**config.mk**
```make
export PLATFORM = ihp-sg13g2
export DESIGN_NAME = grace_arb
export DESIGN_NICKNAME = d
export VERILOG_FILES = /design/src/rtl/grace_arb.sv
export SDC_FILE = /design/constraint.sdc
export NUM_CORES = 1
export LEC_CHECK = 0
export BUFFER_PORTS_ARGS = -buffer_cell sg13g2_buf_2
export CAP_MARGIN = 25
export CORE_MARGIN = 20
export CORE_UTILIZATION = 52
export DETAILED_ROUTE_END_ITERATION = 8
export PLACE_DENSITY_LB_ADDON = 0.3
export SETUP_SLACK_MARGIN = 0.1
export SKIP_CTS_REPAIR_TIMING = 1
export SLEW_MARGIN = 30
export SYNTH_ARGS = -nofsm -noshare
export SYNTH_HDL_FRONTEND = slang
export SYNTH_SLANG_ARGS = --single-unit
```
**constraint.sdc**
```tcl
create_clock -name Grace_Ck -period 3 [get_ports Grace_Ck]
set_input_delay 0.45 -clock Grace_Ck [delete_from_list [all_inputs] [get_ports Grace_Ck]]
set_output_delay 0.45 -clock Grace_Ck [all_outputs]
set_load 0.02 [all_outputs]
```
**src/rtl/grace_arb.sv**
```systemverilog
// rtl/grace_arb.sv - round-robin arbiter onto the Grace slave bus.
// Define GRACE_ARB_TIMEOUT_EN to add the ack-timeout counter (limit TO) in WAIT.
module grace_arb #(
  parameter int NR = 4,
  parameter int DW = 32,
  parameter int WW = 1,
  parameter int AW = 8,
  parameter int TO = 15
) (
  input  logic               Grace_Ck,
  input  logic               Grace_Rs_N,
  input  logic               Grace_CE,
  input  logic [NR-1:0]      Req_Vld,
  input  logic [NR*WW-1:0]   Req_WR,
  input  logic [NR*AW-1:0]   Req_Ad,
  input  logic [NR*DW-1:0]   Req_WD,
  output logic [NR-1:0]      Req_Gnt,
  output logic [NR-1:0]      Rsp_Vld,
  output logic [DW-1:0]      Rsp_RD,
  output logic               Rsp_Err,
  output logic               Grace_CS,
  output logic [WW-1:0]      Grace_WR,
  output logic [AW-1:0]      Grace_Ad,
  output logic [DW-1:0]      Grace_WD,
  input  logic               Grace_Ac,
  input  logic [DW-1:0]      Grace_RD
);

  localparam int PW = $clog2(NR);

  typedef enum logic [1:0] {IDLE, ISSUE, WAIT, DRAIN} state_t;

  state_t        state;
  logic [PW-1:0] rr_ptr;
  logic [PW-1:0] cur_idx;
  logic [PW-1:0] win_idx;
  logic [PW-1:0] nxt_ptr;
  logic [PW:0]   cand;
  logic [WW-1:0] wr_lat;
  logic [NR-1:0] gnt_q;
  logic [NR-1:0] vld_q;
`ifdef GRACE_ARB_TIMEOUT_EN
  logic [7:0]    to_cnt;
  logic          err_q;
`endif

  // Scan downward from the pointer so the nearest requester at/after rr_ptr wins.
  always_comb begin
    win_idx = '0;
    cand    = '0;
    for (int k = NR - 1; k >= 0; k--) begin
      cand = {1'b0, rr_ptr} + (PW+1)'(k);
      if (cand >= (PW+1)'(NR)) cand = cand - (PW+1)'(NR);
      if (Req_Vld[cand[PW-1:0]]) win_idx = cand[PW-1:0];
    end
  end

  assign nxt_ptr = (win_idx == PW'(NR - 1)) ? '0 : win_idx + 1'b1;

  // Pulses are held in their registers until a CE cycle consumes them, and only shown while CE=1.
  assign Req_Gnt = gnt_q & {NR{Grace_CE}};
  assign Rsp_Vld = vld_q & {NR{Grace_CE}};
`ifdef GRACE_ARB_TIMEOUT_EN
  assign Rsp_Err = err_q & Grace_CE;
`else
  assign Rsp_Err = 1'b0;
`endif

  always_ff @(posedge Grace_Ck or negedge Grace_Rs_N) begin
    if (!Grace_Rs_N) begin
      state    <= IDLE;
      rr_ptr   <= '0;
      cur_idx  <= '0;
      wr_lat   <= '0;
      gnt_q    <= '0;
      vld_q    <= '0;
      Rsp_RD   <= '0;
      Grace_CS <= 1'b0;
      Grace_WR <= '0;
      Grace_Ad <= '0;
      Grace_WD <= '0;
`ifdef GRACE_ARB_TIMEOUT_EN
      to_cnt   <= '0;
      err_q    <= 1'b0;
`endif
    end else if (Grace_CE) begin
      gnt_q <= '0;
      vld_q <= '0;
`ifdef GRACE_ARB_TIMEOUT_EN
      err_q <= 1'b0;
`endif
      case (state)
        IDLE: begin
          if (|Req_Vld) begin
            cur_idx  <= win_idx;
            rr_ptr   <= nxt_ptr;
            gnt_q    <= NR'(1) << win_idx;
            wr_lat   <= Req_WR[int'(win_idx)*WW +: WW];
            Grace_Ad <= Req_Ad[int'(win_idx)*AW +: AW];
            Grace_WD <= Req_WD[int'(win_idx)*DW +: DW];
            state    <= ISSUE;
          end
        end
        ISSUE: begin
          Grace_CS <= 1'b1;
          Grace_WR <= wr_lat;
`ifdef GRACE_ARB_TIMEOUT_EN
          to_cnt   <= '0;
`endif
          state    <= WAIT;
        end
        WAIT: begin
          if (Grace_Ac) begin
            Rsp_RD   <= Grace_RD;
            vld_q    <= NR'(1) << cur_idx;
            Grace_CS <= 1'b0;
            Grace_WR <= '0;
            state    <= DRAIN;
          end
`ifdef GRACE_ARB_TIMEOUT_EN
          else if (to_cnt == 8'(TO - 1)) begin
            vld_q    <= NR'(1) << cur_idx;
            err_q    <= 1'b1;
            Grace_CS <= 1'b0;
            Grace_WR <= '0;
            state    <= DRAIN;
          end else begin
            to_cnt <= to_cnt + 8'd1;
          end
`endif
        end
        DRAIN: begin
          if (!Grace_Ac) state <= IDLE;
        end
        default: state <= IDLE;
      endcase
    end
  end

endmodule
```
==> reports/qor_table.md, run 1 <==
| Result | Value | Unit |
| --- | --- | --- |
| Clock buffers created by TritonCTS | 17 | - |
| Final cell utilization of the core | 0.680 | - |
| Global-route usage over all layers | 0.115 | - |
| Crit-path slowest cell | a221oi_1 | - |
| Top Ports | 287 | - |
| Post-Synthesis Net Count | 722 | - |
| Clk pwr share | 0.141 | - |
| Initial Utilization | 0.534 | - |
| Ratio of total power to cell area | 421 | nW/um^2 |
| Unique cell type count in the Yosys netlist | 29 | - |
| Failing checks | max-fanout violations | - |
| Setup violators final | 0 | - |
| Synthesis warning total | 1 | - |
| Number of H-tree levels | 4 | - |
| Maximum count of clock buffers along a single path | 2 | - |
| Min-Delay Path Class | reg2reg | - |
| Unrepaired setup endpoints after global routing | false | - |
| Area of the multi-input gates | 3960 | sq um |
| Largest driver fanout on the critical path | 8 | - |
| Cell-by-cell listing of the critical path | buf_1, nand2_1, a221oi_1, buf_1, buf_2, buf_1, o21ai_1, mux2_1, a22oi_1 | - |
| Switching share of power | 0.302 | - |
| Via count of the first global-routing pass | 5383 | - |
| Setup_tns | 0 | ps |
| Setup slack after layout | 1150 | ps |
| Storage cell area | 4360 | sq um |
| Part of the Yosys area used for sequential elements | 0.456 | - |
| Path type of the worst setup path | reg2reg | - |
| Area of the mapped netlist | 9570 | sq um |
| Top achievable clock speed | 542 | MHz |
| Layout Skew | 4.39 | ps |
| Clock-pin slew of the registers on the worst-case setup and hold paths | 30 | ps |
| Per-cell via count in the routed design | 6.09 | - |
| Total via count after detailed routing | 5136 | - |
| Status | finished with violations | - |
| Internal power contribution | 0.00357 | W |
| Delay contributed by the slowest stage of the critical path | 350 | ps |
| Row count | 35 | - |
| Leading area contributor after synthesis | dfrbpq_1 | - |
| Psw | 0.00155 | W |
| Final Critical Period | 1850 | ps |
| Number of remaining DRC errors | 0 | - |
| Clock tree sinks | 89 | - |
| Die span in x | 176 | um |
| Final net count | 1043 | - |
| Dpl hpwl | 22700 | um |
| CTS Root Buffer Type | buf_4 | - |
| DIE AREA | 30900 | sq um |
| First-pass GRT wire length | 39400 | um |
| Crit path required time | 3200 | ps |
| Max transition margin | 0.832 | - |
| Leakage component of the power | 448 | nW |
| Largest vdd supply drop | 4660 | uV |
| Largest net degree at the start of global routing | 17 | - |
| Synthesized instance count | 518 | - |
| Synthesized area per cell | 18.5 | sq um |
| Number of search-and-repair iterations in the first detailed-routing pass | 5 | - |
| Remaining global-route overflow | 0 | - |
| Count of final hold-check violations | 0 | - |
| Worst Max-Slew Pin Slew | 422 | ps |
| Crit path top cell by count | buf_1 | - |
| Clock latency reported for the late side of the worst-skew pair | 330 | ps |
| Biggest area contributors in the synthesized netlist | dfrbpq_1 46%, mux2_1 14%, o21ai_1 7.4%, a221oi_1 6.5%, a22oi_1 4.9% | - |
| Combinational Power Share | 0.369 | - |
| Routed Antenna Nets | 0 | - |
| Portion of the clock cycle consumed by the worst path in the final layout | 0.615 | - |
| Detailed-route wire length per cell | 31.9 | um |
| Max-fanout violation count | 1 | - |
| Wire length reported by the detailed router | 27000 | um |
| Port Buffer Count | 285 | - |
| Final Slew Violations | 0 | - |
| Register share of total power | 0.490 | - |
| Kind of end point of the critical path | flip-flop | - |
| Share of layout cells above drive strength 1 | 0.371 | - |
| Die outline height | 176 | um |
| Launching element type of the critical path | flip-flop | - |
| DRT iter0 DRCs | 401 | - |
| Top cell type's share of synthesized area | 0.456 | - |
| Number of max-cap violations | 0 | - |
| Layout fillers | 871 | - |
| TritonCTS clock tree | done | - |
| Diodes inserted | 0 | - |
| Count of state elements after synthesis | 89 | - |
| Number of well-tap cells placed | 0 | - |
| Placer's final routability congestion estimate | 0.637 | - |
| Layout overhead on the synthesized area | 27.2 | % |
| Core area | 17900 | sq um |
| Number of antenna violations at the first check in global routing | 0 | - |
| CP arrival | 2040 | ps |
| Dpl ws | 1040 | ps |
-- per-stage QoR --
step,total power [W],std cells,hold slack (ps),instance area (sq um)
3_3_place_gp,0.00435,820,279,11700
2_1_floorplan,0.00382,518,266,9570
5_1_grt,0.00537,844,278,12200
6_report,0.00512,844,295,12200
3_5_place_dp,0.00441,820,286,11700
4_1_cts,0.00514,844,289,12200
-- kinds of logic (layout without fill, tap and decap cells) --
logic type,Yosys count,in the layout,synth area share
other cells,1,1,0.000758
flops,89,89,0.456
simple gates,62,62,0.0624
compound gates,181,181,0.207
mux,76,76,0.144
buf+inv,109,435,0.130
-- state kept, by name, summed over array words and instances, names as in the netlist --
| signal | count |
|---|---|
| Grace_Ad | 8 |
| Grace_CS | 1 |
| Grace_WD | 32 |
| Grace_WR | 1 |
| Rsp_RD | 32 |
| cur_idx | 2 |
| gnt_q | 4 |
| rr_ptr | 2 |
| state | 2 |
| vld_q | 4 |
| wr_lat | 1 |
-- synthesized netlist by cell type --
| library cell | instances |
|---|---|
| inv_1 | 51 |
| buf_2 | 19 |
| nor2_2 | 1 |
| a21oi_2 | 2 |
| nor2_1 | 14 |
| and2_1 | 7 |
| a21o_1 | 6 |
| nand3b_1 | 15 |
| nor4_1 | 1 |
| o21ai_1 | 78 |
| mux2_1 | 76 |
| a22oi_1 | 43 |
| nand2_1 | 8 |
| buf_16 | 7 |
| nor2b_1 | 3 |
| buf_1 | 10 |
| dfrbpq_1 | 89 |
| nand3_1 | 3 |
| nand2b_1 | 2 |
| buf_4 | 13 |
| tielo | 1 |
| nor3_1 | 3 |
| nor2b_2 | 1 |
| nand2b_2 | 1 |
| a221oi_1 | 43 |
| nor3_2 | 1 |
| a21oi_1 | 9 |
| buf_8 | 9 |
| or2_1 | 2 |
-- area by class of cell --
class                           count  share of cell area
Clock buffer                       17              0.0322
Clock inverter                      7             0.00313
Inverter                           51              0.0228
Multi-Input combinational cell    319               0.325
Sequential cell                    89               0.358
Tie cell                            1            0.000596
Timing Repair Buffer              360               0.258
-- critical path, delay by kind of cell, from the launching register on --
family	cells	cell delay, ps
flops	1	230
mux	1	130
simple gates	1	80
compound gates	3	540
buf+inv	4	720
-- routing by layer --
metal,up-vias,routed length [um],global-route usage
Metal5,-,0,0
Metal4,0,820,0.00309
Metal3,149,12500,0.187
Metal2,2386,13700,0.280
Metal1,2601,-,-
-- power groups by stage --
stage / combinational (W) / clock, W / sequential, W
3_5_place_dp: 0.00189 / 0 / 0.00252
4_1_cts: 0.00190 / 0.000736 / 0.00251
2_1_floorplan: 0.00107 / 0 / 0.00274
6_report: 0.00189 / 0.000722 / 0.00251
5_1_grt: 0.00205 / 0.000778 / 0.00254
3_3_place_gp: 0.00185 / 0 / 0.00250
-- final timing paths --
path                       slack [ps]       start  cells after the start     endpoint
min                               300    vld_q[1]                      2     vld_q[1]
max                              1150   rr_ptr[1]                      9  Grace_WD[3]
max reg2reg                      1150   rr_ptr[1]                      9  Grace_WD[3]
min reg2reg                       300    vld_q[1]                      2     vld_q[1]
max in group asynchronous        1930  Grace_Rs_N                      4     vld_q[0]
min in group asynchronous         360  Grace_Rs_N                      1   Rsp_RD[15]
-- cells in the final DEF, fill, tap and decap left out --
cell type	count
mux2_1	76
inv_1	58
nand2b_2	1
a22oi_1	43
nor2b_2	1
buf_2	290
nor2b_1	3
a221oi_1	43
nand3_1	3
and2_1	7
nor4_1	1
nor2_2	1
nor3_1	3
buf_8	16
a21oi_2	2
a21o_1	6
nor3_2	1
a21oi_1	9
buf_4	1
nand2b_1	2
tielo	1
buf_1	70
or2_1	2
o21ai_1	78
nor2_1	14
nand3b_1	15
dfrbpq_1	89
nand2_1	8
No activity file was read; power rests on OpenSTA's default activity.
==> run 2: changes to the inputs <==
- CORE_UTILIZATION: 52 -> 49
- clock period: 3 -> 1.9 ns (I/O delays scaled with it)
==> run 2 against run 1 <==
Net effect: the run still ends with max-fanout violations unresolved; register-to-register slack got worse by 880 ps; sequential cell count unchanged; clock power rose to 2.6 times the previous value; critical path depth fell by 1; critical path type unchanged; critical endpoint is now Grace_WD[19]; largest power group unchanged.
==> reports/qor_table.md, run 2 (synthesis gave the netlist of run 1 again) <==
| Result | Value | Unit | Change |
| --- | --- | --- | --- |
| Initial Utilization | 0.505 | - | -0.0292 |
| Final Slew Violations | 0 | - | unchanged |
| Setup violators final | 0 | - | unchanged |
| Wire length on Metal2 | 14100 | um | +3.2% |
| CTS Root Buffer Type | buf_8 | - |  |
| Max transition margin | 0.871 | - | +0.0397 |
| Crit path required time | 2060 | ps | -1140 ps |
| Routed Antenna Nets | 0 | - | unchanged |
| Min-Delay Path Class | in2reg | - |  |
| Clock tree sinks | 89 | - | unchanged |
| Per-cell via count in the routed design | 5.99 | - | -1.5% |
| Path type of the worst setup path | reg2reg | - |  |
| Setup slack on the worst flop-to-flop path | 270 | ps | -880 ps |
| Final Critical Period | 1630 | ps | -219 ps |
| Setup_tns | 0 | ps | unchanged |
| Maximum count of clock buffers along a single path | 2 | - | unchanged |
| DIE AREA | 32300 | sq um | +4.7% |
| Final net count | 1062 | - | +1.8% |
| Layout fillers | 943 | - | +8.3% |
| Crit path top cell by count | buf_1 | - |  |
| Top Ports | 287 | - | unchanged |
| Final-layout worst hold slack | 180 | ps | -115 ps |
| Die span in x | 180 | um | +2.3% |
| Most common cell after layout, fill and taps aside | buf_2 | - |  |
| Biggest registers after layout | Grace_WD x32, Rsp_RD x32, Grace_Ad x8 | - |  |
| Placer's final routability congestion estimate | 0.636 | - | -0.27% |
| Setup slack after layout | 273 | ps | -881 ps |
| TritonCTS clock tree | done | - |  |
| Kind of end point of the critical path | flip-flop | - |  |
| Portion of the clock cycle consumed by the worst path in the final layout | 0.856 | - | +0.241 |
| Grt Metal4 use | 0.00397 | - | +0.000875 |
| Dpl hpwl | 23100 | um | +1.4% |
| DRT iter0 DRCs | 344 | - | -14% |
| Capture point of the worst reg-to-reg path | Grace_WD[19] | - |  |
| Share of layout cells above drive strength 1 | 0.375 | - | +0.00458 |
| Depth of the worst hold-timing path | 2 | - | unchanged |
| Clock-pin slew of the registers on the worst-case setup and hold paths | 30 | ps | about the same |
| Number of well-tap cells placed | 0 | - | unchanged |
| Launching element type of the critical path | flip-flop | - |  |
| Detailed-route wire length per cell | 31.7 | um | -0.62% |
| Register-to-Register Path Depth | 8 | - | -1 |
| Status | finished with violations | - |  |
| Row count | 36 | - | +2.9% |
| Unrepaired setup endpoints after global routing | false | - |  |
| Leakage component of the power | 482 | nW | +7.7% |
| Layout overhead on the synthesized area | 32.9 | % |  |
| Delay contributed by the slowest stage of the critical path | 260 | ps | -90 ps |
| Metal3 routed WL | 12300 | um | -1.6% |
| Largest net degree at the start of global routing | 17 | - | unchanged |
| Cell-by-cell listing of the critical path | buf_2, nand2b_1, a21oi_1, a221oi_1, buf_1, buf_1, mux2_1, a22oi_1 | - |  |
| Number of remaining DRC errors | 0 | - | unchanged |
| Crit-path slowest cell | buf_1 | - |  |
| Most heavily used metal layer in global routing | Metal2 | - |  |
| Final cell utilization of the core | 0.672 | - | -0.00829 |
| CP arrival | 1780 | ps | -260 ps |
| Count of final hold-check violations | 0 | - | unchanged |
| Remaining global-route overflow | 0 | - | unchanged |
| Diodes inserted | 0 | - | unchanged |
| RR Startpoint | rr_ptr[1] | - |  |
| Clock latency reported for the late side of the worst-skew pair | 290 | ps | -40 ps |
| Global-route track usage on Metal3 | 0.178 | - | -0.00877 |
| Dpl ws | 281 | ps | -759 ps |
| Routing usage on Metal2 | 0.274 | - | -0.00617 |
| Number of search-and-repair iterations in the first detailed-routing pass | 4 | - | -1 |
| Largest vdd supply drop | 10300 | uV | +120% |
| Number of max-cap violations | 0 | - | unchanged |
| Largest driver fanout on the critical path | 8 | - | unchanged |
| Core area | 18900 | sq um | +5.8% |
| Hold endpoint | Rsp_RD[16] | - |  |
| Total Metal4 wirelength after detailed routing | 1020 | um | +24% |
| Wire length reported by the detailed router | 27400 | um | +1.6% |
| Number of H-tree levels | 4 | - | unchanged |
| Die outline height | 180 | um | +2.3% |
| Layout Skew | 5.73 | ps | +1.35 ps |
| Commonest cells after routing, fill and taps aside | 297 x buf_2, 89 x dfrbpq_1, 78 x o21ai_1, 78 x buf_1, 76 x mux2_1 | - |  |
| Number of antenna violations at the first check in global routing | 0 | - | unchanged |
| Ratio of total power to cell area | 699 | nW/um^2 | +66% |
| Sum of internal, switching and leakage power | 0.00889 | W | +74% |
| Worst Hold Launch | Grace_RD[16] | - |  |
| Global-route usage over all layers | 0.111 | - | -0.00345 |
| First-pass GRT wire length | 39600 | um | +0.38% |
| Failing checks | max-fanout violations | - |  |
| Via count of the first global-routing pass | 5437 | - | +1.0% |
| Max-fanout violation count | 1 | - | unchanged |
| Worst Max-Slew Pin Slew | 323 | ps | -99.5 ps |
| Port Buffer Count | 285 | - | unchanged |
| Clock buffers created by TritonCTS | 17 | - | unchanged |
| Total via count after detailed routing | 5172 | - | +0.70% |
| Top achievable clock speed | 615 | MHz | +13% |
-- run 2: cell count changes in the layout (fill, tap and decap cells not counted), sizes merged --
cell,previous run,this run
buf,377,396
-- run 2: cell type report --
type	instances	area, sq um	area share
Clock buffer	17	749	0.0589
Clock inverter	7	38.1	0.00299
Inverter	51	278	0.0218
Multi-Input combinational cell	319	3960	0.311
Sequential cell	89	4360	0.343
Tie cell	1	7.26	0.000570
Timing Repair Buffer	379	3330	0.262
-- run 2: worst max-delay path by stage --
stage                     startpoint           end  slack (ps)
after floorplan           Req_Vld[2]   Grace_Ad[6]         690
final                      rr_ptr[1]  Grace_WD[19]         270
after CTS                  rr_ptr[1]  Grace_WD[23]         310
after global placement    Req_Vld[2]  Grace_WD[17]         370
after detailed placement  Req_Vld[2]  Grace_WD[18]         280
after global routing       rr_ptr[1]  Grace_WD[23]         200
-- run 2: metal layers --
layer,vias up,share of wire
Metal5,-,0
Metal4,0,0.037
Metal3,168,0.45
Metal2,2352,0.51
Metal1,2652,-
-- run 2: critical path: cells and delay by family (launching register included) --
kind | cells | cell delay (ps)
and+or+nand+nor | 1 | 110
muxes | 1 | 210
buffers and inverters | 3 | 630
DFF | 1 | 230
AOI/OAI and AO/OA | 3 | 310
-- run 2: stage by stage --
step / area (sq um) / std cells
2_1_floorplan: 9570 / 518
3_3_place_gp: 11900 / 839
3_5_place_dp: 11900 / 839
4_1_cts: 12700 / 863
5_1_grt: 12700 / 863
6_report: 12700 / 863
-- run 2: where the power goes --
group	total [W]	internal [W]	switching, W
logic	0.00306	0.00140	0.00167
clock network	0.00186	0.00127	0.000590
registers	0.00396	0.00366	0.000305
total	0.00889	0.00633	0.00256
==> run 3: changes to the inputs <==
- MAX_ROUTING_LAYER: default -> Metal4
- REMOVE_ABC_BUFFERS: default -> 1
==> run 3 against run 2 <==
Net effect: the run still ends with max-fanout violations unresolved; core utilization up 0.22 points; via count up 1.7%; clock power about the same; global-route usage up 4.5 points; die area unchanged; wire length up 1.2%; sequential cell count unchanged; first-iteration DRC count up 3.8%; sequential power about the same; largest power group unchanged.
==> reports/qor_table.md, run 3 (synthesis gave the netlist of run 1 again) <==
| Result | Value | Unit | Change |
| --- | --- | --- | --- |
| Total via count after detailed routing | 5260 | - | +1.7% |
| Top Ports | 287 | - | unchanged |
| Dpl hpwl | 23000 | um | about the same |
| CTS Root Buffer Type | buf_8 | - |  |
| Clock buffers created by TritonCTS | 17 | - | unchanged |
| Failing checks | max-fanout violations | - |  |
| Number of H-tree levels | 4 | - | unchanged |
| Layout Skew | 6.69 | ps | +0.954 ps |
| Capture point of the worst reg-to-reg path | Grace_Ad[2] | - |  |
| Final net count | 1060 | - | -0.19% |
| Detailed-route wire length per cell | 32.2 | um | +1.4% |
| Max transition margin | 0.866 | - | -0.00537 |
| Diodes inserted | 0 | - | unchanged |
| Number of remaining DRC errors | 0 | - | unchanged |
| Die outline height | 180 | um | unchanged |
| Leakage component of the power | 485 | nW | +0.66% |
| Largest net degree at the start of global routing | 17 | - | unchanged |
| Per-cell via count in the routed design | 6.11 | - | +1.9% |
| Biggest registers after layout | Grace_WD x32, Rsp_RD x32, Grace_Ad x8 | - |  |
| Min-Delay Path Class | in2async | - |  |
| Global-route usage over all layers | 0.156 | - | +0.0449 |
| Crit path required time | 2060 | ps | about the same |
| Instance area after placement | 12000 | sq um | +0.35% |
| Number of well-tap cells placed | 0 | - | unchanged |
| Number of max-cap violations | 0 | - | unchanged |
| Cell class contributing the biggest share of worst-path delay | buffers and inverters | - |  |
| First-pass GRT wire length | 40200 | um | +1.5% |
| Wire length reported by the detailed router | 27700 | um | +1.2% |
| Setup slack after layout | 262 | ps | -11.1 ps |
| Remaining global-route overflow | 0 | - | unchanged |
| Core area | 18900 | sq um | unchanged |
| Unrepaired setup endpoints after global routing | false | - |  |
| Count of final hold-check violations | 0 | - | unchanged |
| Most common cell after layout, fill and taps aside | buf_2 | - |  |
| Number of antenna violations at the first check in global routing | 0 | - | unchanged |
| Status | finished with violations | - |  |
| Clock tree sinks | 89 | - | unchanged |
| Setup violators final | 0 | - | unchanged |
| Register-to-Register Path Depth | 8 | - | unchanged |
| Routed Antenna Nets | 0 | - | unchanged |
| Crit-path slowest cell | nor2_1 | - |  |
| Row count | 36 | - | unchanged |
| DIE AREA | 32300 | sq um | unchanged |
| Max-fanout violation count | 1 | - | unchanged |
| Portion of the clock cycle consumed by the worst path in the final layout | 0.862 | - | +0.00585 |
| TritonCTS clock tree | done | - |  |
| Layout overhead on the synthesized area | 33.4 | % |  |
| Placer's final routability congestion estimate | 0.810 | - | +28% |
| Largest driver fanout on the critical path | 8 | - | unchanged |
| Port Buffer Count | 285 | - | unchanged |
| Number of search-and-repair iterations in the first detailed-routing pass | 5 | - | +1 |
| Worst Max-Slew Pin Slew | 336 | ps | +13.5 ps |
| Launching element type of the critical path | flip-flop | - |  |
| Delay contributed by the slowest stage of the critical path | 260 | ps | about the same |
| Path type of the worst setup path | reg2reg | - |  |
| Dpl ws | 297 | ps | +16.2 ps |
| DRT iter0 DRCs | 357 | - | +3.8% |
| Layout fillers | 933 | - | -1.1% |
| Final Slew Violations | 0 | - | unchanged |
| Ratio of total power to cell area | 702 | nW/um^2 | +0.46% |
| Final design instance area without fill | 12800 | sq um | +0.33% |
| Maximum count of clock buffers along a single path | 2 | - | unchanged |
| Clock-pin slew of the registers on the worst-case setup and hold paths | 30 | ps | about the same |
| Clock latency reported for the late side of the worst-skew pair | 290 | ps | about the same |
| Initial Utilization | 0.505 | - | unchanged |
| Top achievable clock speed | 611 | MHz | -0.68% |
| Kind of end point of the critical path | flip-flop | - |  |
| Final Critical Period | 1640 | ps | +11.1 ps |
| Worst path bufs/invs | 3 | - | unchanged |
| CP arrival | 1790 | ps | about the same |
| Crit path top cell by count | buf_1 | - |  |
| Cell-by-cell listing of the critical path | buf_1, nand2b_1, a21oi_1, nor2_1, buf_2, buf_1, a221oi_1, a22oi_1 | - |  |
| Share of layout cells above drive strength 1 | 0.384 | - | +0.00900 |
| RR Startpoint | rr_ptr[1] | - |  |
| Die span in x | 180 | um | unchanged |
| Largest vdd supply drop | 6100 | uV | -41% |
| Setup slack on the worst flop-to-flop path | 260 | ps | about the same |
| Via count of the first global-routing pass | 5651 | - | +3.9% |
| Commonest cells after routing, fill and taps aside | 301 x buf_2, 89 x dfrbpq_1, 78 x o21ai_1 | - |  |
run 3: cell count changes in the layout (fill, tap and decap cells not counted):
cell and delta:
buf_1 -9, buf_2 +4, buf_8 +3
run 3: through the flow:
stage               utilization  hold WS [ps]  instances  TNS, ps  power [W]
floorplan                     -           266        460   -71600    0.00586
global placement          0.632           280        837        0    0.00698
detailed placement        0.632           283        837        0    0.00708
CTS                       0.674           163        861        0    0.00898
global route              0.674           160        861        0    0.00934
finish                    0.674           174        861        0    0.00896
run 3: how the worst max path moves through the flow:
stage / from / to / slack [ps] / cells after the start
after floorplan: Req_Vld[2] / Grace_Ad[0] / -1640 / 5
after global placement: Req_Vld[2] / Grace_Ad[2] / 330 / 8
after detailed placement: Req_Vld[2] / Grace_Ad[2] / 300 / 8
after CTS: rr_ptr[1] / Grace_Ad[2] / 280 / 8
after global routing: rr_ptr[1] / Grace_Ad[2] / 110 / 8
final: rr_ptr[1] / Grace_Ad[2] / 260 / 8
run 3: layout make-up:
| cell class | count | area (sq um) | area share |
|---|---|---|---|
| clock inverter | 7 | 38.1 | 0.00299 |
| clock buffer | 17 | 749 | 0.0587 |
| tie | 1 | 7.26 | 0.000569 |
| multi-input combinational | 319 | 3960 | 0.310 |
| inverter | 51 | 278 | 0.0217 |
| timing repair buffer | 377 | 3370 | 0.264 |
| sequential | 89 | 4360 | 0.342 |
run 3: report_power, final:
| group | internal [W] | switching, W |
|---|---|---|
| clock | 0.00127 | 0.000589 |
| combinational | 0.00142 | 0.00171 |
| sequential | 0.00366 | 0.000315 |
run 3: worst reg2reg max path, stage delays in order (launching register included):
cell	delay, ps
dfrbpq_1	240
buf_1	190
nand2b_1	120
a21oi_1	80
nor2_1	260
buf_2	200
buf_1	180
a221oi_1	140
a22oi_1	100
run 3: routing by layer:
| metal | wire length, um | global-route usage | vias up |
|---|---|---|---|
| Metal1 | - | - | 2645 |
| Metal2 | 13400 | 0.262 | 2451 |
| Metal3 | 13400 | 0.192 | 164 |
| Metal4 | 962 | 0.00368 | 0 |
| Metal5 | 0 | - | - |
